--- config.mk ---
export PLATFORM = ihp-sg13g2
export DESIGN_NAME = q2_panel_debounce
export DESIGN_NICKNAME = d
export VERILOG_FILES = /design/src/rtl/q2_panel_debounce.sv
export SDC_FILE = /design/constraint.sdc
export NUM_CORES = 1
export LEC_CHECK = 0
export BUFFER_PORTS_ARGS = -buffer_cell sg13g2_buf_4
export CORE_UTILIZATION = 30
export DETAILED_ROUTE_END_ITERATION = 10
export GPL_TIMING_DRIVEN = 0
export HOLD_SLACK_MARGIN = 0.03
export PLACE_DENSITY = 0.41
export SLEW_MARGIN = 5
export SYNTH_ARGS = -nofsm -noshare
export SYNTH_HDL_FRONTEND = slang
export SYNTH_SLANG_ARGS = --single-unit
--- constraint.sdc ---
create_clock -name clk -period 1.7 [get_ports clk]
set_input_delay 0.17 -clock clk [delete_from_list [all_inputs] [get_ports clk]]
set_output_delay 0.17 -clock clk [all_outputs]
set_load 0.02 [all_outputs]
--- src/rtl/q2_panel_debounce.sv ---
// q2_panel_debounce: synchronises and debounces the q2 front-panel switches,
// turning momentary presses into single active-low pulses with INC-P auto-repeat.
module q2_panel_debounce_chan #(
  parameter int DB  = 20000,
  parameter int RD  = 500000,
  parameter int RR  = 100000,
  parameter int CW  = 20,
  parameter bit REP = 1'b0
) (
  input  logic clk,
  input  logic nrst,
  input  logic lvl,
  output logic fire
);
  typedef enum logic [2:0] {DISARMED, IDLE, PRESS_WAIT, HELD, REL_WAIT} state_t;
  localparam logic [CW-1:0] DB_END    = CW'(DB - 1);
  localparam logic [CW-1:0] RD_END    = CW'(RD - 1);
  localparam logic [CW-1:0] RD_RELOAD = CW'(RD - RR);
  state_t state, state_nx;
  logic [CW-1:0] cnt, cnt_nx, rcnt, rcnt_nx;
  logic first, rep;
  always_ff @(posedge clk or negedge nrst)
    if (!nrst) begin
      state <= DISARMED;
      cnt   <= '0;
      rcnt  <= '0;
    end else begin
      state <= state_nx;
      cnt   <= cnt_nx;
      rcnt  <= rcnt_nx;
    end
  always_comb begin
    state_nx = state;
    cnt_nx   = cnt;
    first    = 1'b0;
    case (state)
      DISARMED:   if (!lvl) cnt_nx = '0;
                  else if (cnt == DB_END) state_nx = IDLE;
                  else cnt_nx = cnt + 1'b1;
      IDLE:       if (!lvl) begin
                    state_nx = PRESS_WAIT;
                    cnt_nx   = '0;
                  end
      PRESS_WAIT: if (lvl) begin
                    state_nx = IDLE;
                    cnt_nx   = '0;
                  end else if (cnt == DB_END) begin
                    state_nx = HELD;
                    first    = 1'b1;
                  end else cnt_nx = cnt + 1'b1;
      HELD:       if (lvl) begin
                    state_nx = REL_WAIT;
                    cnt_nx   = '0;
                  end
      REL_WAIT:   if (!lvl) state_nx = HELD;
                  else if (cnt == DB_END) state_nx = IDLE;
                  else cnt_nx = cnt + 1'b1;
      default:    state_nx = DISARMED;
    endcase
  end
  // repeat counter reloads so that every later repeat is RR cycles after the previous one
  assign rep     = REP && state == HELD && !lvl && rcnt == RD_END;
  assign rcnt_nx = (REP && state == HELD) ? (rep ? RD_RELOAD : rcnt + 1'b1) : '0;
  assign fire    = first || rep;
endmodule

module q2_panel_debounce #(
  parameter int DEBOUNCE_CYCLES = 20000,
  parameter int REPEAT_DELAY    = 500000,
  parameter int REPEAT_RATE     = 100000,
  parameter int CW              = 20
) (
  input  logic        clk,
  input  logic        nrst,
  input  logic [11:0] nsw_raw,
  input  logic        nstart_raw,
  input  logic        nstop_raw,
  input  logic        ndep_raw,
  input  logic        nincp_raw,
  input  logic        run,
  output logic [11:0] nsw,
  output logic        nstart_sw,
  output logic        nstop_sw,
  output logic        ndep_sw,
  output logic        nincp_sw
);
  localparam logic [CW-1:0] DB_END = CW'(DEBOUNCE_CYCLES - 1);
  logic [15:0] sync1, sync2;
  logic [11:0] cand;
  logic [CW-1:0] dcnt;
  logic [3:0] fire;
  always_ff @(posedge clk or negedge nrst)
    if (!nrst) begin
      sync1 <= '1;
      sync2 <= '1;
    end else begin
      sync1 <= {nincp_raw, ndep_raw, nstop_raw, nstart_raw, nsw_raw};
      sync2 <= sync1;
    end
  // the whole toggle group shares one counter so nsw only ever moves as a unit
  always_ff @(posedge clk or negedge nrst)
    if (!nrst) begin
      cand <= '1;
      dcnt <= '0;
      nsw  <= '1;
    end else if (sync2[11:0] != cand) begin
      cand <= sync2[11:0];
      dcnt <= '0;
    end else if (dcnt == DB_END) nsw <= cand;
    else dcnt <= dcnt + 1'b1;
  for (genvar i = 0; i < 4; i++) begin : g_chan
    q2_panel_debounce_chan #(
      .DB(DEBOUNCE_CYCLES), .RD(REPEAT_DELAY), .RR(REPEAT_RATE), .CW(CW), .REP(i == 3)
    ) u_chan (
      .clk(clk), .nrst(nrst), .lvl(sync2[12+i]), .fire(fire[i])
    );
  end
  always_ff @(posedge clk or negedge nrst)
    if (!nrst) begin
      nstart_sw <= 1'b1;
      nstop_sw  <= 1'b1;
      ndep_sw   <= 1'b1;
      nincp_sw  <= 1'b1;
    end else begin
      nstart_sw <= !(fire[0] && !fire[1]);
      nstop_sw  <= !fire[1];
      ndep_sw   <= !(fire[2] && !run);
      nincp_sw  <= !(fire[3] && !fire[2] && !run);
    end
endmodule

; Word level (Yosys, flattened, before mapping)
; Index checks and enable logic that the tools add are counted.
[word_totals]
ff_bits = 192
in_bits = 19
output_inout_bits = 16
word_cells = 176
[classes]
addsub = 6
n_eq_ne = 44
muxes = 76
bitwise = 1
n_reduce_logical = 31
[ops]
columns = op, count
row1 = 20-bit two-way mux, 28
row2 = 20-bit case mux with 5 select lines, 4
row3 = 20-bit by 1-bit adder with 20-bit output (second input constant), 6
row4 = 20-bit by 15-bit == test with 1-bit output (second input constant), 5
row5 = 3-bit two-way mux, 28
row6 = 3-bit case mux with 5 select lines, 4
row7 = 2-bit != test (second input constant), 17
row8 = 4-bit AND reduction, 8
row9 = 3-bit by 2-bit == test with 1-bit output (second input constant), 8
row10 = 20-bit by 19-bit == test with 1-bit output (second input constant), 1
row11 = 5-bit nonzero test, 4
row12 = 3-bit by 1-bit == test with 1-bit output (second input constant), 4
row13 = 3-bit == test (second input constant), 4
row14 = 3-bit zero test, 4
row15 = 1-bit two-way mux, 12
row16 = 12-bit != test, 1
row17 = 3-bit by 2-bit != test with 1-bit output (second input constant), 4
row18 = 1-bit zero test, 7
row19 = 1-bit logical AND, 6
row20 = 2-bit AND reduction, 1
row21 = 1-bit logical OR, 1
row22 = 1-bit inverter, 1

; Depth between registers and ports, before layout
; Gate-level depths: netlist of run 1.
[depth]
ltp_word = 8
ltp_mapped = 8
mapped_depth_nobuf = 5

; Modules after synthesis
; From an unflattened synthesis of run 1, not the netlist that was laid out.
[unflattened]
cells_unflattened = 925
area_unflattened_um2 = 16685.0
[by_module_without_submodules]
columns = mod, n_inst, cells_each, area_per_inst_um2, seq_area_each_um2
row1 = q2_panel_debounce, 1, 243, 5552.1, 3919.1
row2 = q2_panel_debounce_chan at g_chan[0].u_chan ..., 2, 148, 2367.8, 1126.7
row3 = q2_panel_debounce_chan at g_chan[3].u_chan, 1, 249, 4111.4, 2106.5
row4 = q2_panel_debounce_chan at g_chan[1].u_chan, 1, 137, 2286.1, 1126.7

; Worst setup path before layout of run 1
; Ideal clock, no wire load.
[synth_timing]
path_type = flip-flop to flip-flop
startpoint = register g_chan[1].u_chan.cnt[0]
endpoint = register g_chan[1].u_chan.cnt[19]
setup_ns = 0.118
arrival_time_ns = 1.129
required_ns = 1.582
setup_slack_ns = 0.453
stages_incl_launch_ff = 8
path_buffers = 2
period_less_slack_ns = 1.247
cell_sequence = dfrbpq_1 buf_8 nand2_1 nor4_2 and4_1 buf_2 nand4_1 mux2_1
[synth_via]
elab_chain_len = 4
elab_cells_between_ends = 7
cone_classes = 1 x add/sub / 1 x eq/ne / 5 x mux
[synth_lines]
columns = element, line_no
row1 = start: declaration, 20  ; logic [CW-1:0] cnt, cnt_nx, rcnt, rcnt_nx;
row2 = start signal: assignment, 29  ; cnt <= cnt_nx;
row3 = 20-bit by 1-bit adder with 20-bit output or 20-bit by 15-bit == test with 1-bit output (tied branches), n/a
row4 = 20-bit two-way mux (*), "38, 47, 56"
row5 = 20-bit two-way mux (on tied branches), "55, 37, 44"
row6 = 20-bit case mux with 5 select lines (*), 36  ; case (state)
; Every way passes the cells marked *; elsewhere a longest branch is shown, timed or not. The select of a mux whose other input is x is not followed.
; A chain may end at the register's enable or synchronous reset.

; Worst setup path in the final report of run 1
[layout_timing]
startpoint = register g_chan[0].u_chan.state[1]
endpoint = register g_chan[0].u_chan.cnt[8]
[layout_via]
elab_chain_len = 3
elab_cells_between_ends = 11
cone_classes = 7 x eq/ne / 1 x mux / 3 x reduce/logical
[layout_lines]
columns = element, line_no
row1 = start: declaration, 19  ; state_t state, state_nx;
row2 = start signal: assignment, 28  ; state <= state_nx;
row3 = 3-bit by 1-bit == test with 1-bit output (tied with other cells), 36
row4 = 5-bit nonzero test (no source line) or 2-bit != test (tied branches), n/a
row5 = 4-bit AND reduction (no source line), n/a
row6 = end signal: assignment, 29
row7 = end: declaration, 20
; Parallel ways exist; a longest one is shown, timed or not.

==> results.cfg, run 1 <==
[flow_run]
drv_cap = 0

[sta]
drv_fanout = 1
setup_viol_count_final = 0
setup_tns_ns = 0
fin_crit_sh_pct = 91.9
hold_viol_final = 0
tightest_slew_ns = 0.383
clock_skew_ns = 0.0127
fmax_mhz = 640
slew_headroom_pct = 84.7
drv_slew = 0
rsz0062_at_grt = no
layout_min_cycle_time_ns = 1.56

[drt]
dr.pass1.iters = 4
routed_wirelength_um = 29800
wl_metal4_um = 162
wl_metal2_um = 16500
vias_per_cell = 6.09
wl_metal3_um = 13200
wire_per_inst_um = 24.9
initialDrtViolationCount = 211
drcViolationCount = 0
antenna_left = 0
via_count = 7289

[worst_setup_path]
arrival_ns = 1.81
slowest_stage = buf_1
crit_top_cell = buf_1
critPathMaxStageDelay_ns = 0.20
worstPathCellList = buf_1 -> buf_1 -> or2_1 -> buf_1 -> a22oi_1 -> buf_2 -> buf_1 -> nand4_1 -> xor2_1 -> nor2_1
worstSetupPathType = reg2reg
cp_top_family = buffers and inverters
end_kind = flip-flop
startpoint_type = flip-flop
cp.required_ns = 1.95
worst-path-max-fanout = 8
cp_num_buf_inv = 5

[placed_design]
port_buffers = 34
dp_hpwl_um = 21100
routabilityCongestion = 0.448

[run_status]
status = finished with violations
violations = fanout limit

[logic_synthesis]
avgSynthCellArea_um2 = 17.1
synth.ff_latch_count = 192
synthTopCellsByCount = dfrbpq_1, nor2_1, buf_1, o21ai_1, inv_1
ys.flop_type = dfrbpq_1
yosysMostFrequentCell = dfrbpq_1
syn-cell-area_um2 = 17400
synth_nets = 1040
synth_cell_types = 32
seq_area_frac_synth_pct = 54.0
synth.area.top_cells = dfrbpq_1, o21ai_1, xor2_1
synth_top_area_cell = dfrbpq_1
synth_warnings = 1
synth_cells = 1021
synth_top_area_share_pct = 54.0

[finish]
layout.nets = 1218
n_fill_cell = 3645
fin_util_pct = 35.4
drive_gt1_share_pct = 9.44
regArea_um2 = 9410
syn_to_final_growth_pct = 16.3
n_antenna_cell = 0
multi_input_area_um2 = 6790

[floorplanning]
dieArea_um2 = 76200
initial_utilization_pct = 30.4
coreArea_um2 = 57300
die_x_um = 276
tap_cells = 0
num_rows = 63
boundaryPins = 35
dieHeight_um = 276

[grt]
antenna_found_initial = 0
grt_overflow = 0
grt_pass1_wl_um = 48400
grt_pass1_vias = 7668
grt_use_total_pct = 5.27
grt_max_degree = 17

[clock_tree]
clk_latency_ns = 0.38
cts.sink_count = 192
cts_tree = done
clockRootBuffer = buf_8
htreeDepth = 5
numCtsBuffers = 49
clkSlewWorstSetupHoldPaths_ns = 0.03
clk_path_buf_depth = 3

[power_and_ir_drop]
p_per_area_nw_per_um2 = 590
ir_drop_mv = 8.60
power.leakage_nw = 2420

[hold_path]
hp-class = reg2reg
## final timing paths
path	start	to	slack [ns]	depth (start not counted)
min	sync1[0]	sync2[0]	0.19	0
max reg2reg	g_chan[0].u_chan.state[1]	g_chan[0].u_chan.cnt[8]	0.14	10
max in group asynchronous	nrst	sync1[0]	0.65	5
min reg2reg	sync1[0]	sync2[0]	0.19	0
max	g_chan[0].u_chan.state[1]	g_chan[0].u_chan.cnt[8]	0.14	10
min in group asynchronous	nrst	g_chan[0].u_chan.cnt[9]	0.44	3
## flip-flops by register name, summed over array words and instances, names as in the netlist
register	flops
sync2	16
cand	12
g_chan.u_chan.cnt	80
dcnt	20
nstart_sw	1
sync1	16
g_chan.u_chan.rcnt	20
nstop_sw	1
ndep_sw	1
nsw	12
nincp_sw	1
g_chan.u_chan.state	12
## placed cells by master, fill, tap and decap left out
cell type / Yosys / final
a21o_1: 25 / 25
a21oi_1: 61 / 60
a21oi_2: 0 / 1
a221oi_1: 4 / 4
a22oi_1: 13 / 13
and2_1: 18 / 18
and3_1: 9 / 9
and4_1: 15 / 15
buf_1: 80 / 151
buf_16: 0 / 16
buf_2: 8 / 12
buf_4: 5 / 40
buf_8: 6 / 39
dfrbpq_1: 192 / 192
dlygate4sd3_1: 0 / 17
inv_1: 67 / 67
mux2_1: 17 / 17
nand2_1: 63 / 63
nand2b_1: 13 / 13
nand2b_2: 1 / 1
nand3_1: 59 / 59
nand3b_1: 16 / 16
nand4_1: 31 / 31
nor2_1: 86 / 86
nor2b_1: 10 / 10
nor3_1: 24 / 24
nor3_2: 1 / 1
nor4_1: 26 / 26
nor4_2: 3 / 3
o21ai_1: 80 / 80
or2_1: 9 / 9
or3_1: 6 / 6
or4_1: 1 / 1
xnor2_1: 26 / 26
xor2_1: 46 / 46
## report_power, final
group          internal (W)  switching [W]  total [W]
Sequential          0.00634      0.0000584    0.00640
Combinational      0.000522       0.000837    0.00136
Clock               0.00279        0.00141    0.00420
Total               0.00965        0.00230     0.0120
## per-stage QoR
| stage | area (µm²) | worst slack [ns] | hold slack [ns] | instances | total power [W] |
|---|---|---|---|---|---|
| floorplan | 17400 | 0.453 | 0.184 | 1021 | 0.00729 |
| global placement | 17900 | -0.187 | 0.184 | 1055 | 0.00766 |
| detailed placement | 18400 | -0.0403 | 0.184 | 1126 | 0.00778 |
| CTS | 20200 | 0.0152 | 0.170 | 1192 | 0.0121 |
| global route | 20300 | 0.00784 | 0.178 | 1197 | 0.0125 |
| finish | 20300 | 0.138 | 0.188 | 1197 | 0.0120 |
## what timing repair did
item                                   4_1_cts  5_1_grt
cloned                                       0        0
resized for setup                            1        5
setup buffers                                0        5
hold buffers                                17        0
pin swaps                                    1        3
endpoints found under the hold margin       18        0
setup endpoints to repair                    9       28
## layer usage
metal   up-vias  global-route usage (%)  share of wire [%]
Metal5        -                       0                  0
Metal4        0                       0               0.54
Metal3       29                    8.63                 44
Metal2     3295                    12.9                 55
Metal1     3965                       -                  -
## cells by family after synthesis
| group | count (synthesis) | share of synthesized area, % |
|---|---|---|
| simple gates | 391 | 20.8 |
| compound gates | 183 | 10.3 |
| xor+xnor | 72 | 6.00 |
| flops | 192 | 54.0 |
| mux | 17 | 1.77 |
| buf+inv | 166 | 7.07 |
## area by class of cell
type / instances / share of cell area (%)
buffer: 99 / 4.28
sequential: 192 / 46.4
clock buffer: 49 / 7.42
inverter: 67 / 1.80
multi-input combinational: 663 / 33.5
timing repair buffer: 127 / 6.60
## worst reg2reg max path: stages, from the launching register on
cell and delay, ns:
dfrbpq_1 0.16, buf_1 0.08, buf_1 0.15, or2_1 0.13, buf_1 0.12, a22oi_1 0.12, buf_2 0.11, buf_1 0.20
nand4_1 0.17, xor2_1 0.13, nor2_1 0.06
Power figures use the tool's default switching activity.
==> run 2: changes to the inputs <==
--- a/config.mk
+++ b/config.mk
@@ -6,11 +6,11 @@
 export NUM_CORES = 1
 export LEC_CHECK = 0
 export BUFFER_PORTS_ARGS = -buffer_cell sg13g2_buf_4
-export CORE_UTILIZATION = 30
+export CORE_UTILIZATION = 55
 export DETAILED_ROUTE_END_ITERATION = 10
 export GPL_TIMING_DRIVEN = 0
 export HOLD_SLACK_MARGIN = 0.03
-export PLACE_DENSITY = 0.41
+export PLACE_DENSITY = 0.71
 export SLEW_MARGIN = 5
 export SYNTH_ARGS = -nofsm -noshare
 export SYNTH_HDL_FRONTEND = slang
==> run 2 against run 1 <==
Net effect: the flow still finishes with violations (fanout limit); worst hold slack is essentially flat; count of clock-buffer cells in the layout is the same; combinational power about the same; die area is 40% lower; clock skew is 0.0035 ns lower; flip-flop and latch count unchanged; wire length down 11%; maximum frequency fell by 0.41%; final cell count rose by 0.17%; critical path type unchanged; sequential share of layout area about the same; non-clock buffer count rose by 2; critical path depth fell by 3; highest routed layer unchanged.
==> results.cfg, run 2 (synthesized netlist as in run 1, its figures left out) <==
[run_status]
status = finished with violations
violations = fanout limit

[sta]
tightest_slew_ns = 0.395
fmax_mhz = 638
timing.hold.ws_ns = 0.188
drv_slew = 0
layout_min_cycle_time_ns = 1.57
setup_tns_ns = 0
rsz0062_at_grt = no
clock_skew_ns = 0.00923
drv_fanout = 1
worst_slack_ns = 0.132
slew_headroom_pct = 84.3
hold_viol_final = 0
fin_crit_sh_pct = 92.3
setup_viol_count_final = 0

[power_and_ir_drop]
combPwrFrac_pct = 11.3
p_sw_w = 0.00223
pwr-share-clk_pct = 34.9
power.leakage_nw = 792
ir_drop_mv = 6.23
p_sw_share_pct = 18.7
p_per_area_nw_per_um2 = 587
internal_power_w = 0.00966
seq_power_share_pct = 53.8

[clock_tree]
htreeDepth = 5
clockRootBuffer = buf_8
clk_latency_ns = 0.37
cts.sink_count = 192
numCtsBuffers = 49
clk_path_buf_depth = 3
clkSlewWorstSetupHoldPaths_ns = 0.03
cts_tree = done

[drt]
initialDrtViolationCount = 418
antenna_left = 0
routed_wirelength_um = 26500
drcViolationCount = 0
dr.pass1.iters = 4
wire_per_inst_um = 22.1
vias_per_cell = 6.17
via_count = 7400

[finish]
syn_to_final_growth_pct = 16.4
final_area_um2 = 20300
final_common_cell = dfrbpq_1
n_antenna_cell = 0
drive_gt1_share_pct = 9.26
final_cell_mix = dfrbpq_1, buf_1, nor2_1
regMostFlops = g_chan.u_chan.cnt
largestRegisters = g_chan.u_chan.cnt x80, dcnt x20, g_chan.u_chan.rcnt x20
largest_reg_flops = 80
layout.nets = 1220

[worst_setup_path]
startpoint_type = flip-flop
cp.required_ns = 1.95
worstSetupPathType = reg2reg
cp_num_buf_inv = 2
end_kind = flip-flop
worstPathCellList = nor4_1 -> nand4_1 -> nor2_1 -> nand2b_2 -> buf_4 -> buf_1 -> mux2_1
worst-path-max-fanout = 8
critPathMaxStageDelay_ns = 0.27
arrival_ns = 1.82
cp_top_family = simple AND/OR/NAND/NOR gates
slowest_stage = nand4_1

[placed_design]
port_buffers = 34
dp_hpwl_um = 18800
pre_cts_slack_ns = 0.0806
placed_area_um2 = 18400
routabilityCongestion = 0.452

[floorplanning]
dieHeight_um = 213
coreArea_um2 = 30900
die_x_um = 213
boundaryPins = 35
tap_cells = 0
num_rows = 46
initial_utilization_pct = 56.4
dieArea_um2 = 45400

[grt]
grt_pass1_wl_um = 44900
grt_use_total_pct = 8.04
grt_overflow = 0
antenna_found_initial = 0
grt_pass1_vias = 7653
grt_max_degree = 17

[flow_run]
drv_cap = 0

[hold_path]
hp-class = reg2reg
==> run 2: power groups by stage <==
stage	clock network [W]	logic, W	registers (W)
floorplan	0	0.000852	0.00644
global placement	0	0.00114	0.00646
detailed placement	0	0.00127	0.00645
CTS	0.00421	0.00130	0.00640
global route	0.00439	0.00152	0.00641
finish	0.00414	0.00134	0.00640
==> run 2: routing by layer <==
metal	vias up	global-route usage, %	wire length, µm
Metal2	3298	20.5	14400
Metal4	0	0	682
Metal1	3962	-	-
Metal3	140	12.4	11400
Metal5	-	0	0
==> run 2: final timing paths <==
| kind | from | to | slack [ns] | cells past startpoint |
|---|---|---|---|---|
| setup / recovery | dcnt[12] | nsw[9] | 0.13 | 7 |
| hold / removal | sync1[12] | sync2[12] | 0.19 | 0 |
| setup reg to reg | dcnt[12] | nsw[9] | 0.13 | 7 |
| hold reg to reg | sync1[12] | sync2[12] | 0.19 | 0 |
| max in group asynchronous | nrst | g_chan[1].u_chan.cnt[10] | 0.74 | 6 |
| min in group asynchronous | nrst | sync2[8] | 0.29 | 3 |
==> run 2: repair_timing <==
action / 4_1_cts / 5_1_grt
setup buffers: 0 / 7
gates resized for setup: 0 / 3
endpoints found under the setup margin: 0 / 11
hold buffers: 17 / 0
hold endpoints to repair: 18 / 0
==> run 2: final cells by class <==
type / instances / area, µm²
plain buffers: 99 / 867
clock buffers: 49 / 1500
fillers: 1489 / 10600
inverters: 67 / 365
multi-input cells: 663 / 6780
flip-flops and latches: 192 / 9410
repair buffers: 129 / 1340
==> run 2: per-stage QoR <==
step | utilization, % | total power, W | std cells
4_1_cts | 65.4 | 0.0119 | 1192
5_1_grt | 65.6 | 0.0123 | 1199
2_1_floorplan | - | 0.00729 | 1021
6_report | 65.6 | 0.0119 | 1199
3_5_place_dp | 59.7 | 0.00772 | 1126
3_3_place_gp | 58.0 | 0.00759 | 1055
